`src/rtl/alu_issue_ctrl.sv`:
```
// alu_issue_ctrl: accepts one decoded LEGv8 register-stage instruction, drives the
// combinational ALU with registered control/operands for one cycle, then holds the
// captured result and flags until the consumer takes them.
module alu_issue_ctrl #(
    parameter int unsigned WIDTH = 32,
    parameter int unsigned IMMW  = 12
) (
    input  logic             clk,
    input  logic             rst_n,
    input  logic             in_valid,
    output logic             in_ready,
    input  logic [10:0]      in_opcode,
    input  logic [WIDTH-1:0] in_a,
    input  logic [WIDTH-1:0] in_b,
    input  logic [IMMW-1:0]  in_imm,
    output logic [3:0]       alu_ctrl,
    output logic [WIDTH-1:0] alu_a,
    output logic [WIDTH-1:0] alu_b,
    input  logic [WIDTH-1:0] alu_result,
    output logic             out_valid,
    input  logic             out_ready,
    output logic [WIDTH-1:0] out_result,
    output logic             out_zero,
    output logic             out_neg,
    output logic             out_illegal
);

    localparam int unsigned CTRLW = 4;

    localparam logic [CTRLW-1:0] CTRL_ADD  = 4'b0010;
    localparam logic [CTRLW-1:0] CTRL_SUB  = 4'b1010;
    localparam logic [CTRLW-1:0] CTRL_AND  = 4'b0110;
    localparam logic [CTRLW-1:0] CTRL_ORR  = 4'b0100;
    localparam logic [CTRLW-1:0] CTRL_EOR  = 4'b1001;
    localparam logic [CTRLW-1:0] CTRL_PASS = 4'b1101;
    localparam logic [CTRLW-1:0] CTRL_NOP  = 4'b0111;

    typedef enum logic [1:0] {
        S_IDLE = 2'd0,
        S_EXEC = 2'd1,
        S_DONE = 2'd2
    } state_t;

    state_t state, state_nxt;

    logic [CTRLW-1:0] dec_ctrl;
    logic             dec_use_imm;
    logic             dec_ill;
    logic [WIDTH-1:0] dec_b;
    logic             accept;
    logic             ill_q;
    logic [WIDTH-1:0] cap_res;

    // Opcode to ALU control translation; first matching row wins.
    always_comb begin
        dec_ctrl    = CTRL_NOP;
        dec_use_imm = 1'b0;
        dec_ill     = 1'b0;
        casez (in_opcode)
            11'b10001011000: dec_ctrl = CTRL_ADD;
            11'b11111000010,
            11'b11111000000: begin dec_ctrl = CTRL_ADD; dec_use_imm = 1'b1; end
            11'b1001000100?: begin dec_ctrl = CTRL_ADD; dec_use_imm = 1'b1; end
            11'b11001011000: dec_ctrl = CTRL_SUB;
            11'b1101000100?: begin dec_ctrl = CTRL_SUB; dec_use_imm = 1'b1; end
            11'b10001010000: dec_ctrl = CTRL_AND;
            11'b1001001000?: begin dec_ctrl = CTRL_AND; dec_use_imm = 1'b1; end
            11'b10101010000: dec_ctrl = CTRL_ORR;
            11'b1011001000?: begin dec_ctrl = CTRL_ORR; dec_use_imm = 1'b1; end
            11'b11001010000: dec_ctrl = CTRL_EOR;
            11'b1101001000?: begin dec_ctrl = CTRL_EOR; dec_use_imm = 1'b1; end
            11'b10110100???: dec_ctrl = CTRL_PASS;
            default:         dec_ill  = 1'b1;
        endcase
    end

    // Second operand: zero-extended immediate for I/D-type, register otherwise.
    always_comb begin
        dec_b = in_b;
        if (dec_use_imm) begin
            dec_b = WIDTH'(in_imm);
        end
    end

    // Handshake and capture qualifiers.
    always_comb begin
        accept  = (state == S_IDLE) && in_valid;
        cap_res = ill_q ? '0 : alu_result;
    end

    // State register.
    always_ff @(posedge clk or negedge rst_n) begin
        if (!rst_n) begin
            state <= S_IDLE;
        end else begin
            state <= state_nxt;
        end
    end

    // Next-state logic: one cycle in EXEC, hold DONE until the consumer takes it.
    always_comb begin
        state_nxt = state;
        case (state)
            S_IDLE:  if (in_valid)  state_nxt = S_EXEC;
            S_EXEC:                 state_nxt = S_DONE;
            S_DONE:  if (out_ready) state_nxt = S_IDLE;
            default:                state_nxt = S_IDLE;
        endcase
    end

    // Handshake flags follow the state being entered so they stay registered.
    always_ff @(posedge clk or negedge rst_n) begin
        if (!rst_n) begin
            in_ready  <= 1'b1;
            out_valid <= 1'b0;
        end else begin
            in_ready  <= (state_nxt == S_IDLE);
            out_valid <= (state_nxt == S_DONE);
        end
    end

    // ALU drive: loaded on accept, visible only during EXEC, parked otherwise.
    always_ff @(posedge clk or negedge rst_n) begin
        if (!rst_n) begin
            alu_ctrl <= CTRL_NOP;
            alu_a    <= '0;
            alu_b    <= '0;
            ill_q    <= 1'b0;
        end else if (accept) begin
            alu_ctrl <= dec_ctrl;
            alu_a    <= in_a;
            alu_b    <= dec_b;
            ill_q    <= dec_ill;
        end else if (state == S_EXEC) begin
            alu_ctrl <= CTRL_NOP;
            alu_a    <= '0;
            alu_b    <= '0;
        end
    end

    // Result capture at the end of EXEC; illegal ops report a forced zero.
    always_ff @(posedge clk or negedge rst_n) begin
        if (!rst_n) begin
            out_result  <= '0;
            out_zero    <= 1'b0;
            out_neg     <= 1'b0;
            out_illegal <= 1'b0;
        end else if (state == S_EXEC) begin
            out_result  <= cap_res;
            out_zero    <= (cap_res == '0);
            out_neg     <= cap_res[WIDTH-1];
            out_illegal <= ill_q;
        end
    end

endmodule

```
`config.mk`:
```
export PLATFORM = asap7
export DESIGN_NAME = alu_issue_ctrl
export DESIGN_NICKNAME = d
export VERILOG_FILES = /design/src/rtl/alu_issue_ctrl.sv
export SDC_FILE = /design/constraint.sdc
export NUM_CORES = 1
export LEC_CHECK = 0
export ABC_AREA = 1
export BUFFER_PORTS_ARGS = -buffer_cell BUFx2_ASAP7_75t_R
export CORE_MARGIN = 3
export CORE_UTILIZATION = 47
export CORNER = TC
export CTS_CLUSTER_SIZE = 30
export DETAILED_ROUTE_END_ITERATION = 16
export PLACE_DENSITY_LB_ADDON = 0.15
export REMOVE_ABC_BUFFERS = 1
export SYNTH_ARGS = -nofsm -noshare
export SYNTH_HDL_FRONTEND = slang
export SYNTH_SLANG_ARGS = --single-unit
```
`constraint.sdc`:
```
# times in ps, capacitances in fF
create_clock -name clk -period 260 [get_ports clk]
set_input_delay 39 -clock clk [delete_from_list [all_inputs] [get_ports clk]]
set_output_delay 39 -clock clk [all_outputs]
set_load 3 [all_outputs]
```
* Yosys cells after proc, flatten, opt, wreduce, memory -nomap -nowiden
Cells that the tools add are included.
Storage, ports and cells: register bits 108, output and inout port bits 105
Cells by class: eq/ne operators 16, multiplexer cells 13, reduce and logical (&&, ||, !) cells 12
Operator list (number):
- $mux W32 | 5
- $eq A11 B11 Y1 const B | 7
- $eq A10 B10 Y1 const B | 5
- $logic_not A32 Y1 | 1
- $pmux W4 S6 | 1
- $reduce_or A13 Y1 | 1
- $eq A8 B8 Y1 const B | 1
- $mux W4 | 2
- $reduce_or A2 Y1 | 4
- $reduce_or A7 Y1 | 1
- $pmux W2 S3 | 1
- $eq A2 B2 Y1 const B | 2
- $logic_not A2 Y1 | 2
- $mux W2 | 2
- $reduce_or A4 Y1 | 1
- $eq A2 B1 Y1 const B | 1
- $mux W1 | 2
- $reduce_bool A2 Y1 | 1
- $logic_and A1 B1 Y1 | 1

* Depth between registers and ports, before layout
Gate-level depths: netlist of run 1.
depth in word-level cells 5, depth in mapped cells 11, depth with buffers taken out 10

* Worst setup path before layout of run 1
No wires, ideal clock.
kind register to register, from reg, netlist name out_valid, to reg alu_b[10], arrival 240.0 ps, slack -5.0 ps, stages on the path, launching flop included 9, cells stage by stage DFFASRHQNx1 -> INVx2 -> NOR2x2 -> AO21x1 -> BUFx3 -> INVx2 -> BUFx3 -> NAND2x1 -> OAI21x1
RTL lines:
- to (signal assigned) | line 127 | alu_b <= '0;
- to (signal assigned) | line 132 | alu_b <= dec_b;
- to (signal assigned) | line 137 | alu_b <= '0;
- to (decl) | line 18 | output logic [WIDTH-1:0] alu_b,

* Worst setup path after layout of run 1
from reg state[0], to reg alu_b[9]
Between the ends: longest elaborated chain between the ends 3, elaborated cells on any way between the ends 5, those cells by class 1 x eq/ne; 1 x mux; 3 x reduce/logical
RTL lines:
- from (decl) | line 44 | state_t state, state_nxt;
- from (signal assigned) | line 96 | state <= state_nxt;
- $logic_not A2 Y1 | line 87 | accept = (state == S_IDLE) && in_valid;
- $logic_and A1 B1 Y1 | line 87
- $mux W32 or $reduce_bool A2 Y1 (tied branches)
Parallel ways exist; a longest one is shown, timed or not. A chain may end at the register's enable or synchronous reset.

==> run metrics, run 1 <==
status=complete, but fails checks; violations in the final reports=setup timing; I/O pins=roughly 230; share of the synthesized area in the top cell type=0.495; first-pass GRT wire length=about 3.7 mm; pre-CTS setup slack=-3.46 ps; LEAKAGE=82.6 nW; core area=166 µm²; Starting Density=0.490; final WL=2.52 mm; Rows=47; Tmin final=between 200 and 300 ps; worst reg-to-reg setup slack=-0.1 ps; Worst Path Arrival=314 ps; CTS tree=built; final worst slack=-0.0969 ps; DR DRC count=0; Die Area=about 370 µm²; Post-synth ARST share=1.00; Overflow after GRT=0; Slew @ Worst Pin=around 100 ps; top cells by count, synth=INVx1, DFFASRHQNx1, NAND2x1; max_cap viols=0; ant diodes=0; final setup fails=1; number of I/O port buffers=around 230; critical path peak fanout=42; Netlist cell types=30; Synth area leaders=DFFASRHQNx1, INVx1, NAND2x1; Max Slew Vio Count=0; Avg Synthesized Cell Area=approximately 0.14 µm²; sequential area share after synthesis=0.495; Nets=about 1,200; CTS sink cnt=106; post-synthesis cell area=81.2 µm²; Syn Inst Count=~570; Synth-to-Final Area Change=43.9%; worst vdd ir=5.17 mV; synth warn=1; CTS Buffer Depth=2; Num CTS Buffers=9; Die Wd=roughly 19 µm; largest net degree at the start of global routing=45; fraction of layout cells with a size suffix above 1=0.415; relative slew slack=0.680; Synth area leader=DFFASRHQNx1; FF+latch count, synth=~110; vias in the first global route=about 6,800; DP Wirelength=about 2.0 mm; Die Span Y=19.1 µm; DR iter-0 viols=158; Clk Latency, worst-skew pair=66 ps; antenna viol nets, final=0; H-tree Lvls=3; Clock Pin Slew Worst Setup and Hold Paths=around 31 ps; worst hold path type=in2reg; DR WL/cell=approximately 2.2 µm; FILL cells=~810; DR vias=around 6,900; Via density=slightly above 6; CP startpoint kind=flip-flop; ys flop type=DFFASRHQNx1; WP data required=approximately 310 ps; All-Layer GR Usage=0.0805; fin crit share=1.00; Fmax achieved=3840 MHz; Placer Congestion=0.569; Power Dens Cells=~19,000 mW/mm²; most frequent cell after synthesis=INVx1; final hold violation count=0; clock skew=between 3 and 4 ps; Critical Path Sink Type=flip-flop; CTS root buf=BUFx4; tightest hold margin=between 3 and 4 ps; 1st-pass router iterations=4; Crit Path Class=reg2reg
layout by cell type (no fill, tap or decap):
master,count
AND2x2,2
TIEHIx1,106
NOR2x2,6
BUFx2,343
OAI21x1,37
NOR3x1,5
INVx5,1
INVx8,1
OR3x1,1
AO22x1,33
OAI22x1,21
OR4x1,1
NOR3x2,2
BUFx3,27
NAND3x1,5
BUFx10,1
NAND2x1,50
OR2x2,1
BUFx4f,1
INVx4,3
INVx2,6
AO21x1,37
AOI21x1,16
INVx3,1
BUFx4,9
INVx1,117
NAND2x2,9
DFFASRHQNx1,106
AND3x1,36
CKINVDCx5p33,1
OA21x2,4
AND4x1,3
NOR2x1,31
BUFx6f,10
BUFx12f,1
where the power goes:
part	internal (mW)	switching, mW	total [mW]	leakage [nW]
Sequential	0.687	0.0791	0.766	17.1
Combinational	0.467	0.713	1.18	63.4
Clock	0.0955	0.171	0.266	2.13
Total	1.25	0.963	2.21	82.6
per-layer routing:
| layer | vias up | wire [µm] | part of all wire | global-route usage |
|---|---|---|---|---|
| M5 | 0 | 281 | 0.11 | 0.0519 |
| M4 | 170 | 328 | 0.13 | 0.0429 |
| M3 | 506 | 1170 | 0.46 | 0.159 |
| M6 | 0 | 0 | 0 | 0 |
| M7 | - | 0 | 0 | 0 |
| M2 | 3651 | 740 | 0.29 | 0.142 |
| M1 | 2618 | - | - | - |
worst paths after layout:
kind,end,cells after the start,from
max,alu_b[9],5,state[0]
min,out_result[26],3,alu_result[26]
max reg2reg,alu_b[9],5,state[0]
min reg2reg,alu_b[29],1,alu_b[29]
max in group asynchronous,alu_b[27],5,rst_n
min in group asynchronous,in_ready,4,rst_n
logic make-up after synthesis:
group | after synthesis | share of synthesized area
AO/OA/AOI/OAI | 148 | 0.212
buffers and inverters | 159 | 0.105
flip-flops | 106 | 0.495
other | 1 | 0.000539
AND/OR/NAND/NOR | 152 | 0.188
timing repair:
action | in CTS | in global routing
hold buffers | 95 | 21
endpoints found under the setup margin | 0 | 31
endpoints found under the hold margin | 99 | 21
setup buffers | 0 | 2
resized for setup | 0 | 6
sequential cells by signal, indices dropped and copies added (netlist names):
register and count:
out_zero 1, state 1, alu_ctrl 4, alu_b 32, in_ready 1, out_valid 1, out_illegal 1, alu_a 32
ill_q 1, out_result 32
cell type report:
class	instances	area, µm²	area share
clock buffer	11	1.20	0.0102
multi-input combinational	300	32.6	0.279
tie	106	4.64	0.0397
tap	94	2.74	0.0235
sequential	106	40.2	0.344
clock inverter	5	0.744	0.00636
inverter	125	5.63	0.0482
timing repair buffer	381	29.1	0.249
worst max-delay path, cell delays in order (launching register included):
cell and delay, ps:
DFFASRHQNx1 76, AND3x1 45, BUFx6f 40, OAI21x1 25, OAI21x1 16, BUFx2 20
through the flow:
| stage | power, mW | TNS [ps] | utilization | instance area, µm² | std cells |
|---|---|---|---|---|---|
| 5_1_grt | 2.30 | -0.545 | 0.705 | 117 | 1128 |
| 3_3_place_gp | 1.90 | 0 | 0.639 | 106 | 994 |
| 3_5_place_dp | 1.91 | -29.6 | 0.639 | 106 | 994 |
| 2_1_floorplan | 1.51 | -13533 | - | 82.9 | 637 |
| 4_1_cts | 2.20 | 0 | 0.693 | 115 | 1105 |
| 6_report | 2.21 | -0.0969 | 0.705 | 117 | 1128 |
Power figures use the tool's default switching activity.
==> inputs of run 2 (changes only) <==
--- a/config.mk
+++ b/config.mk
@@ -5,10 +5,9 @@
 export SDC_FILE = /design/constraint.sdc
 export NUM_CORES = 1
 export LEC_CHECK = 0
-export ABC_AREA = 1
 export BUFFER_PORTS_ARGS = -buffer_cell BUFx2_ASAP7_75t_R
 export CORE_MARGIN = 3
-export CORE_UTILIZATION = 47
+export CORE_UTILIZATION = 45
 export CORNER = TC
 export CTS_CLUSTER_SIZE = 30
 export DETAILED_ROUTE_END_ITERATION = 16
==> run 2 against run 1 <==
Effect of this change:
- the flow now finishes without violations
- critical path depth down 1
- maximum frequency grew 5.1%
- non-clock buffer count is 39 lower
- clock skew increased by 1.4 ps
- wire length decreased by 7.3%
- area after synthesis down 13%
- flip-flop and latch count unchanged
- sequential power increased by 7.8%
- core utilization shrank 2.3 points
- final area fell by 12%
==> run metrics, run 2 <==
number of I/O port buffers=227 (unchanged); Die Wd=18.5 µm (-3.2%); Combinational Power Share=0.512 (-0.021); fraction of layout cells with a size suffix above 1=0.439 (+0.0241); biggest regs=alu_a (32), alu_b (32), out_result (32); final setup fails=0 (-1); final WL=2.33 mm (-7.3%); Resized cells post-CTS=0 (unchanged); share of the synthesized area in the top cell type=0.569 (+0.0746); synth warn=1 (unchanged); H-tree Lvls=3 (unchanged); worst hold path type=in2reg; Synth-to-Final Area Change=46.5%; RSZ-0062 raised after global routing=no; DP Wirelength=1.85 mm (-5.6%); status=complete, no violations; tightest hold margin=4.62 ps (+1.60 ps); Placer Congestion=0.578 (+1.6%); most frequent cell after synthesis=INVx1; All-Layer GR Usage=0.0792 (-0.00134); LEAKAGE=71.3 nW (-14%); vias in the first global route=6,003 (-11%); DR WL/cell=2.35 µm (+5.4%); final hold violation count=0 (unchanged); Clk Latency, worst-skew pair=66 ps (about the same); DP Area=95.2 µm² (-10%); relative slew slack=0.606 (-0.0739); critical path peak fanout=35 (-17%); DR DRC count=0 (unchanged); finished layout cell area=103 µm² (-12%); Internal Power=1.36 mW (+8.7%); CTS Buffer Depth=2 (unchanged); Clock Pin Slew Worst Setup and Hold Paths=30 ps (-2 ps); Die Span Y=18.5 µm (-3.2%); ant diodes=0 (unchanged); Tmin final=247 ps (-12.7 ps); CTS root buf=BUFx4; Overflow after GRT=0 (unchanged); Synth area leader=DFFASRHQNx1; most frequent cells in the layout=BUFx2, INVx1, DFFASRHQNx1, TIEHIx1, AND3x1; core area=152 µm² (-8.6%); top cells by count, synth=INVx1, DFFASRHQNx1, AND3x1; Synth area leaders=DFFASRHQNx1, INVx1, AND3x1; first-pass GRT wire length=3.39 mm (-8.4%); crit path from=state[0]; Slew @ Worst Pin=126 ps (+23.6 ps); CP Cell Sequence=INVx1 -> AND2x2 -> AND3x1 -> AO21x1; max_cap viols=0 (unchanged); Core Util, Final=0.682 (-0.0226); I/O pins=228 (unchanged); WL M4=320 µm (-2.4%); wire length on M2=673 µm (-9.1%); Worst Path Arrival=295 ps (-19 ps); hold path start=alu_result[22]; Worst path slowest cell=AND2x2; FF+latch count, synth=106 (unchanged); antenna viol nets, final=0 (unchanged); Post-synth ARST share=1.00 (unchanged); Num CTS Buffers=9 (unchanged); CP startpoint kind=flip-flop; Power Dens Cells=21,900 mW/mm² (+16%); CTS tree=built; CTS sink cnt=106 (unchanged); post-synthesis cell area=70.6 µm² (-13%); Syn Inst Count=471 (-17%); P_sw=0.905 mW (-6.0%); Nets=1,020 (-11%); fin crit share=0.951 (-0.0489); Via density=6.39 (+3.8%); Max Slew Vio Count=0 (unchanged); DR iter-0 viols=200 (+27%); Avg Synthesized Cell Area=0.150 µm² (+4.4%); Starting Density=0.466 (-0.0241); sequential area share after synthesis=0.569 (+0.0746); Rows=45 (-4.3%); Crit Reg-Reg Startpoint=state[0]; DR vias=6,342 (-8.7%); Sequential Power Share=0.365 (+0.019); 1st-pass router iterations=4 (unchanged); worst vdd ir=6.92 mV (+34%); Crit Path Class=reg2reg; ys flop type=DFFASRHQNx1; Worst path max stage delay=72 ps (-5 ps); DR WL M3=1.07 mm (-8.5%); clock skew=5.29 ps (+1.39 ps); Netlist cell types=27 (-10%); Fmax achieved=4040 MHz (+5.1%); Die Area=343 µm² (-6.4%); clock share of power=0.124 (+0.004); sw frac=0.400 (-0.0354); Critical Path Sink Type=flip-flop; most common cell after layout, fill and taps aside=BUFx2; largest net degree at the start of global routing=69 (+53%); WP data required=308 ps (-6 ps)
[run 2: cell count changes in the layout (fill, tap and decap cells not counted), moves of 7 or more]
cell	change
OAI22x1	-21
AO221x2	+10
OR3x1	+8
AO32x1	+20
NAND2x2	-8
AND2x2	+14
BUFx2	-31
OAI21x1	-35
AOI21x1	-14
NAND2x1	-43
OR4x1	+7
NOR2x1	-30
AND3x1	+13
OR5x1	+9
[run 2: logic make-up (layout without fill, tap and decap cells)]
| family | after synthesis | after routing | share of synthesized area |
|---|---|---|---|
| other | 1 | 106 | 0.000620 |
| buffers and inverters | 146 | 472 | 0.105 |
| AND/OR/NAND/NOR | 103 | 103 | 0.134 |
| flip-flops | 106 | 106 | 0.569 |
| AO/OA/AOI/OAI | 115 | 115 | 0.191 |
[run 2: metrics by stage]
stage	cells	power, mW	TNS [ps]	worst slack, ps
after global routing	992	2.35	0	6.91
final	992	2.26	0	12.6
after detailed placement	891	1.99	-1559	-51.0
after floorplan	544	1.55	-6175	-105
after CTS	970	2.28	0	17.3
after global placement	891	1.97	-1377	-45.8
[run 2: routing by layer]
metal | global-route usage | part of all wire
M2 | 0.139 | 0.29
M3 | 0.151 | 0.46
M4 | 0.0461 | 0.14
M5 | 0.0564 | 0.12
M6 | 0 | 0
M7 | 0 | 0
[run 2: area by class of cell]
cell class,instances,area (µm²)
clock buffer,14,1.72
tie,106,4.64
tap,90,2.62
inverter,114,4.99
timing repair buffer,342,26.1
multi-input combinational,218,22.9
sequential,106,40.2
clock inverter,2,0.204
fill,847,48.2
[run 2: path summary, 6_finish.rpt]
path,end,slack [ps],cells after the start
max,out_result[27],13,4
min,out_result[22],5,3
max reg2reg,out_result[27],13,4
min reg2reg,out_zero,57,1
max in group asynchronous,alu_b[10],170,5
min in group asynchronous,in_ready,18,4
[run 2: repair_timing]
item / in CTS / in global routing
setup buffers: 0 / 0
setup endpoints to repair: 0 / 0
hold endpoints to repair: 79 / 22
hold buffers: 63 / 22
[run 2: power groups by stage]
stage          Clock, mW  Combinational (mW)  Sequential [mW]
5_1_grt            0.299                1.22            0.835
4_1_cts            0.284                1.17            0.827
2_1_floorplan          0               0.694            0.854
3_5_place_dp           0                1.15            0.842
6_report           0.280                1.16            0.826
3_3_place_gp           0                1.14            0.838
[run 2: critical path: cells and delay by family (launching register included)]
family          cells  cell delay, ps
compound gates      1              17
buf+inv             1              27
flops               1              66
simple gates        2             109
==> inputs of run 3 (changes only) <==
--- a/config.mk
+++ b/config.mk
@@ -13,6 +13,7 @@
 export DETAILED_ROUTE_END_ITERATION = 16
 export PLACE_DENSITY_LB_ADDON = 0.15
 export REMOVE_ABC_BUFFERS = 1
+export SLEW_MARGIN = 5
 export SYNTH_ARGS = -nofsm -noshare
 export SYNTH_HDL_FRONTEND = slang
 export SYNTH_SLANG_ARGS = --single-unit
==> constraint.sdc (replaced) <==
# times in ps, capacitances in fF
create_clock -name clk -period 205 [get_ports clk]
set_input_delay 30.75 -clock clk [delete_from_list [all_inputs] [get_ports clk]]
set_output_delay 30.75 -clock clk [all_outputs]
set_load 3 [all_outputs]
==> run 3 against run 2 <==
Effect of this change:
- the flow now finishes with violations (setup timing)
- sequential power rose by 27%
- sequential share of layout area fell by 4.1 points
- via count rose by 13%
- largest cell class unchanged
- largest power group unchanged
- wire length rose by 13%
- flip-flop and latch count did not move
- setup slack got worse by 29 ps
- worst hold slack got worse by 0.21 ps
- final area rose by 12%
- first-iteration DRC count fell by 21%
- critical path type unchanged
- critical path depth rose by 1
- final cell count rose by 12%
==> run metrics, run 3 (synthesized netlist as in run 2, its figures left out) <==
final WL=2.64 mm (+13%); vias in the first global route=6,666 (+11%); most common cell after layout, fill and taps aside=BUFx2; Total Power=3.22 mW (+42%); Nets=1,136 (+11%); Via density=6.45 (+0.87%); violations in the final reports=setup timing; antenna viol nets, final=0 (unchanged); CTS root buf=BUFx4; DR WL/cell=2.38 µm (+1.3%); fin crit share=1.08 (+0.130); first-pass GRT wire length=3.68 mm (+8.8%); Die Area=343 µm² (unchanged); FF-to-FF path depth=5 (+1); most frequent cells in the layout=BUFx2, BUFx3, INVx1, DFFASRHQNx1, TIEHIx1; Power Dens Cells=27,800 mW/mm² (+27%); Starting Density=0.466 (unchanged); P_sw=1.25 mW (+38%); LEAKAGE=90.2 nW (+26%); Crit Path Class=reg2reg; core area=152 µm² (unchanged); All-Layer GR Usage=0.0863 (+0.00717); Die Wd=18.5 µm (unchanged); max_cap viols=0 (unchanged); largest net degree at the start of global routing=38 (-45%); Worst Path Arrival=270 ps (-26 ps); Combinational Power Share=0.572 (+0.060); Critical Path Sink Type=flip-flop; ant diodes=0 (unchanged); Slew @ Worst Pin=79.7 ps (-46.4 ps); DR iter-0 viols=159 (-21%); sw frac=0.389 (-0.0112); DR DRC count=0 (unchanged); clock skew=5.11 ps (-0.180 ps); Rows=45 (unchanged); final hold violation count=0 (unchanged); clock share of power=0.101 (-0.023); DR vias=7,139 (+13%); Synth-to-Final Area Change=63.7%; worst hold path depth=3 (unchanged); number of I/O port buffers=227 (unchanged); Sequential Power Share=0.327 (-0.038); Num CTS Buffers=9 (unchanged); CP startpoint kind=flip-flop; worst vdd ir=7.84 mV (+13%); Core Util, Final=0.762 (+0.0802); RSZ-0062 raised after global routing=yes; DP Wirelength=1.89 mm (+2.0%); final setup fails=98 (+98); H-tree Lvls=3 (unchanged); Die Span Y=18.5 µm (unchanged); I/O pins=228 (unchanged); Max Slew Vio Count=0 (unchanged); Fmax achieved=4510 MHz (+12%); biggest regs=alu_a (32), alu_b (32), out_result (32); Tmin final=222 ps (-25.7 ps); Overflow after GRT=0 (unchanged); critical path peak fanout=24 (-31%); CTS Buffer Depth=2 (unchanged); Internal Power=1.97 mW (+45%); final worst slack=-16.7 ps (-29.3 ps); WP data required=253 ps (-55 ps); Clock Pin Slew Worst Setup and Hold Paths=31 ps (about the same); tightest hold margin=4.41 ps (-0.212 ps); Clk Latency, worst-skew pair=67 ps (about the same); CTS sink cnt=106 (unchanged); worst hold path type=in2reg; 1st-pass router iterations=4 (unchanged); relative slew slack=0.751 (+0.145); CTS tree=built; Placer Congestion=0.584 (+1.1%); fraction of layout cells with a size suffix above 1=0.523 (+0.0841); status=complete, but fails checks
[run 3: cell count changes in the layout (fill, tap and decap cells not counted), sizes merged]
cell   previous run  this run
INV             116       117
OA211             3         5
BUF             356       468
[run 3: through the flow]
step / setup TNS, ps / instances / area, µm² / worst slack (ps)
5_1_grt: -1437 / 1107 / 116 / -20.4
3_3_place_gp: -3157 / 905 / 96.6 / -92.6
2_1_floorplan: -11248 / 544 / 72.7 / -160
6_report: -943 / 1107 / 116 / -16.7
4_1_cts: -646 / 1076 / 111 / -14.7
3_5_place_dp: -3429 / 905 / 96.6 / -99.3
[run 3: repair_timing]
item,in CTS,in global routing
gates cloned,11,2
hold buffers,137,16
resized for setup,36,116
endpoints found under the hold margin,109,16
pin swaps,9,4
endpoints found under the setup margin,94,183
setup buffers,8,13
[run 3: routing by layer]
layer | global-route usage | up-vias | wire length, µm
M1 | - | 2575 | -
M2 | 0.154 | 3753 | 723
M3 | 0.172 | 638 | 1260
M4 | 0.0443 | 173 | 388
M5 | 0.0543 | 0 | 263
M6 | 0 | 0 | 0
M7 | 0 | - | 0
[run 3: worst paths after layout]
check / startpoint / to / slack (ps)
max reg2reg: out_valid / alu_b[14] / -17
max in group asynchronous: rst_n / alu_ctrl[2] / 128
min reg2reg: alu_ctrl[1] / alu_ctrl[1] / 57
max: out_valid / alu_b[14] / -17
min: in_imm[4] / alu_b[4] / 4
min in group asynchronous: rst_n / out_result[12] / 11
[run 3: critical path, stage by stage, from the launching register on]
cell and delay (ps):
DFFASRHQNx1 66, BUFx3 27, BUFx3 19, OAI21x1 14, BUFx10 34, AO32x1 33
[run 3: power by group through the flow]
stage / Sequential, mW / Clock, mW / Combinational (mW)
2_1_floorplan: 1.08 / 0 / 0.880
3_3_place_gp: 1.06 / 0 / 1.49
3_5_place_dp: 1.07 / 0 / 1.50
4_1_cts: 1.05 / 0.327 / 1.64
5_1_grt: 1.06 / 0.343 / 1.92
6_report: 1.05 / 0.323 / 1.84
[run 3: final cells by class]
cell class                      instances  area, µm²
Clock buffer                           12       1.34
Tap cell                               90       2.62
Clock inverter                          3      0.292
Fill cell                             687       36.0
Inverter                              114       5.06
Timing Repair Buffer                  456       37.8
Sequential cell                       106       40.2
Multi-Input combinational cell        220       23.6
Tie cell                              106       4.64
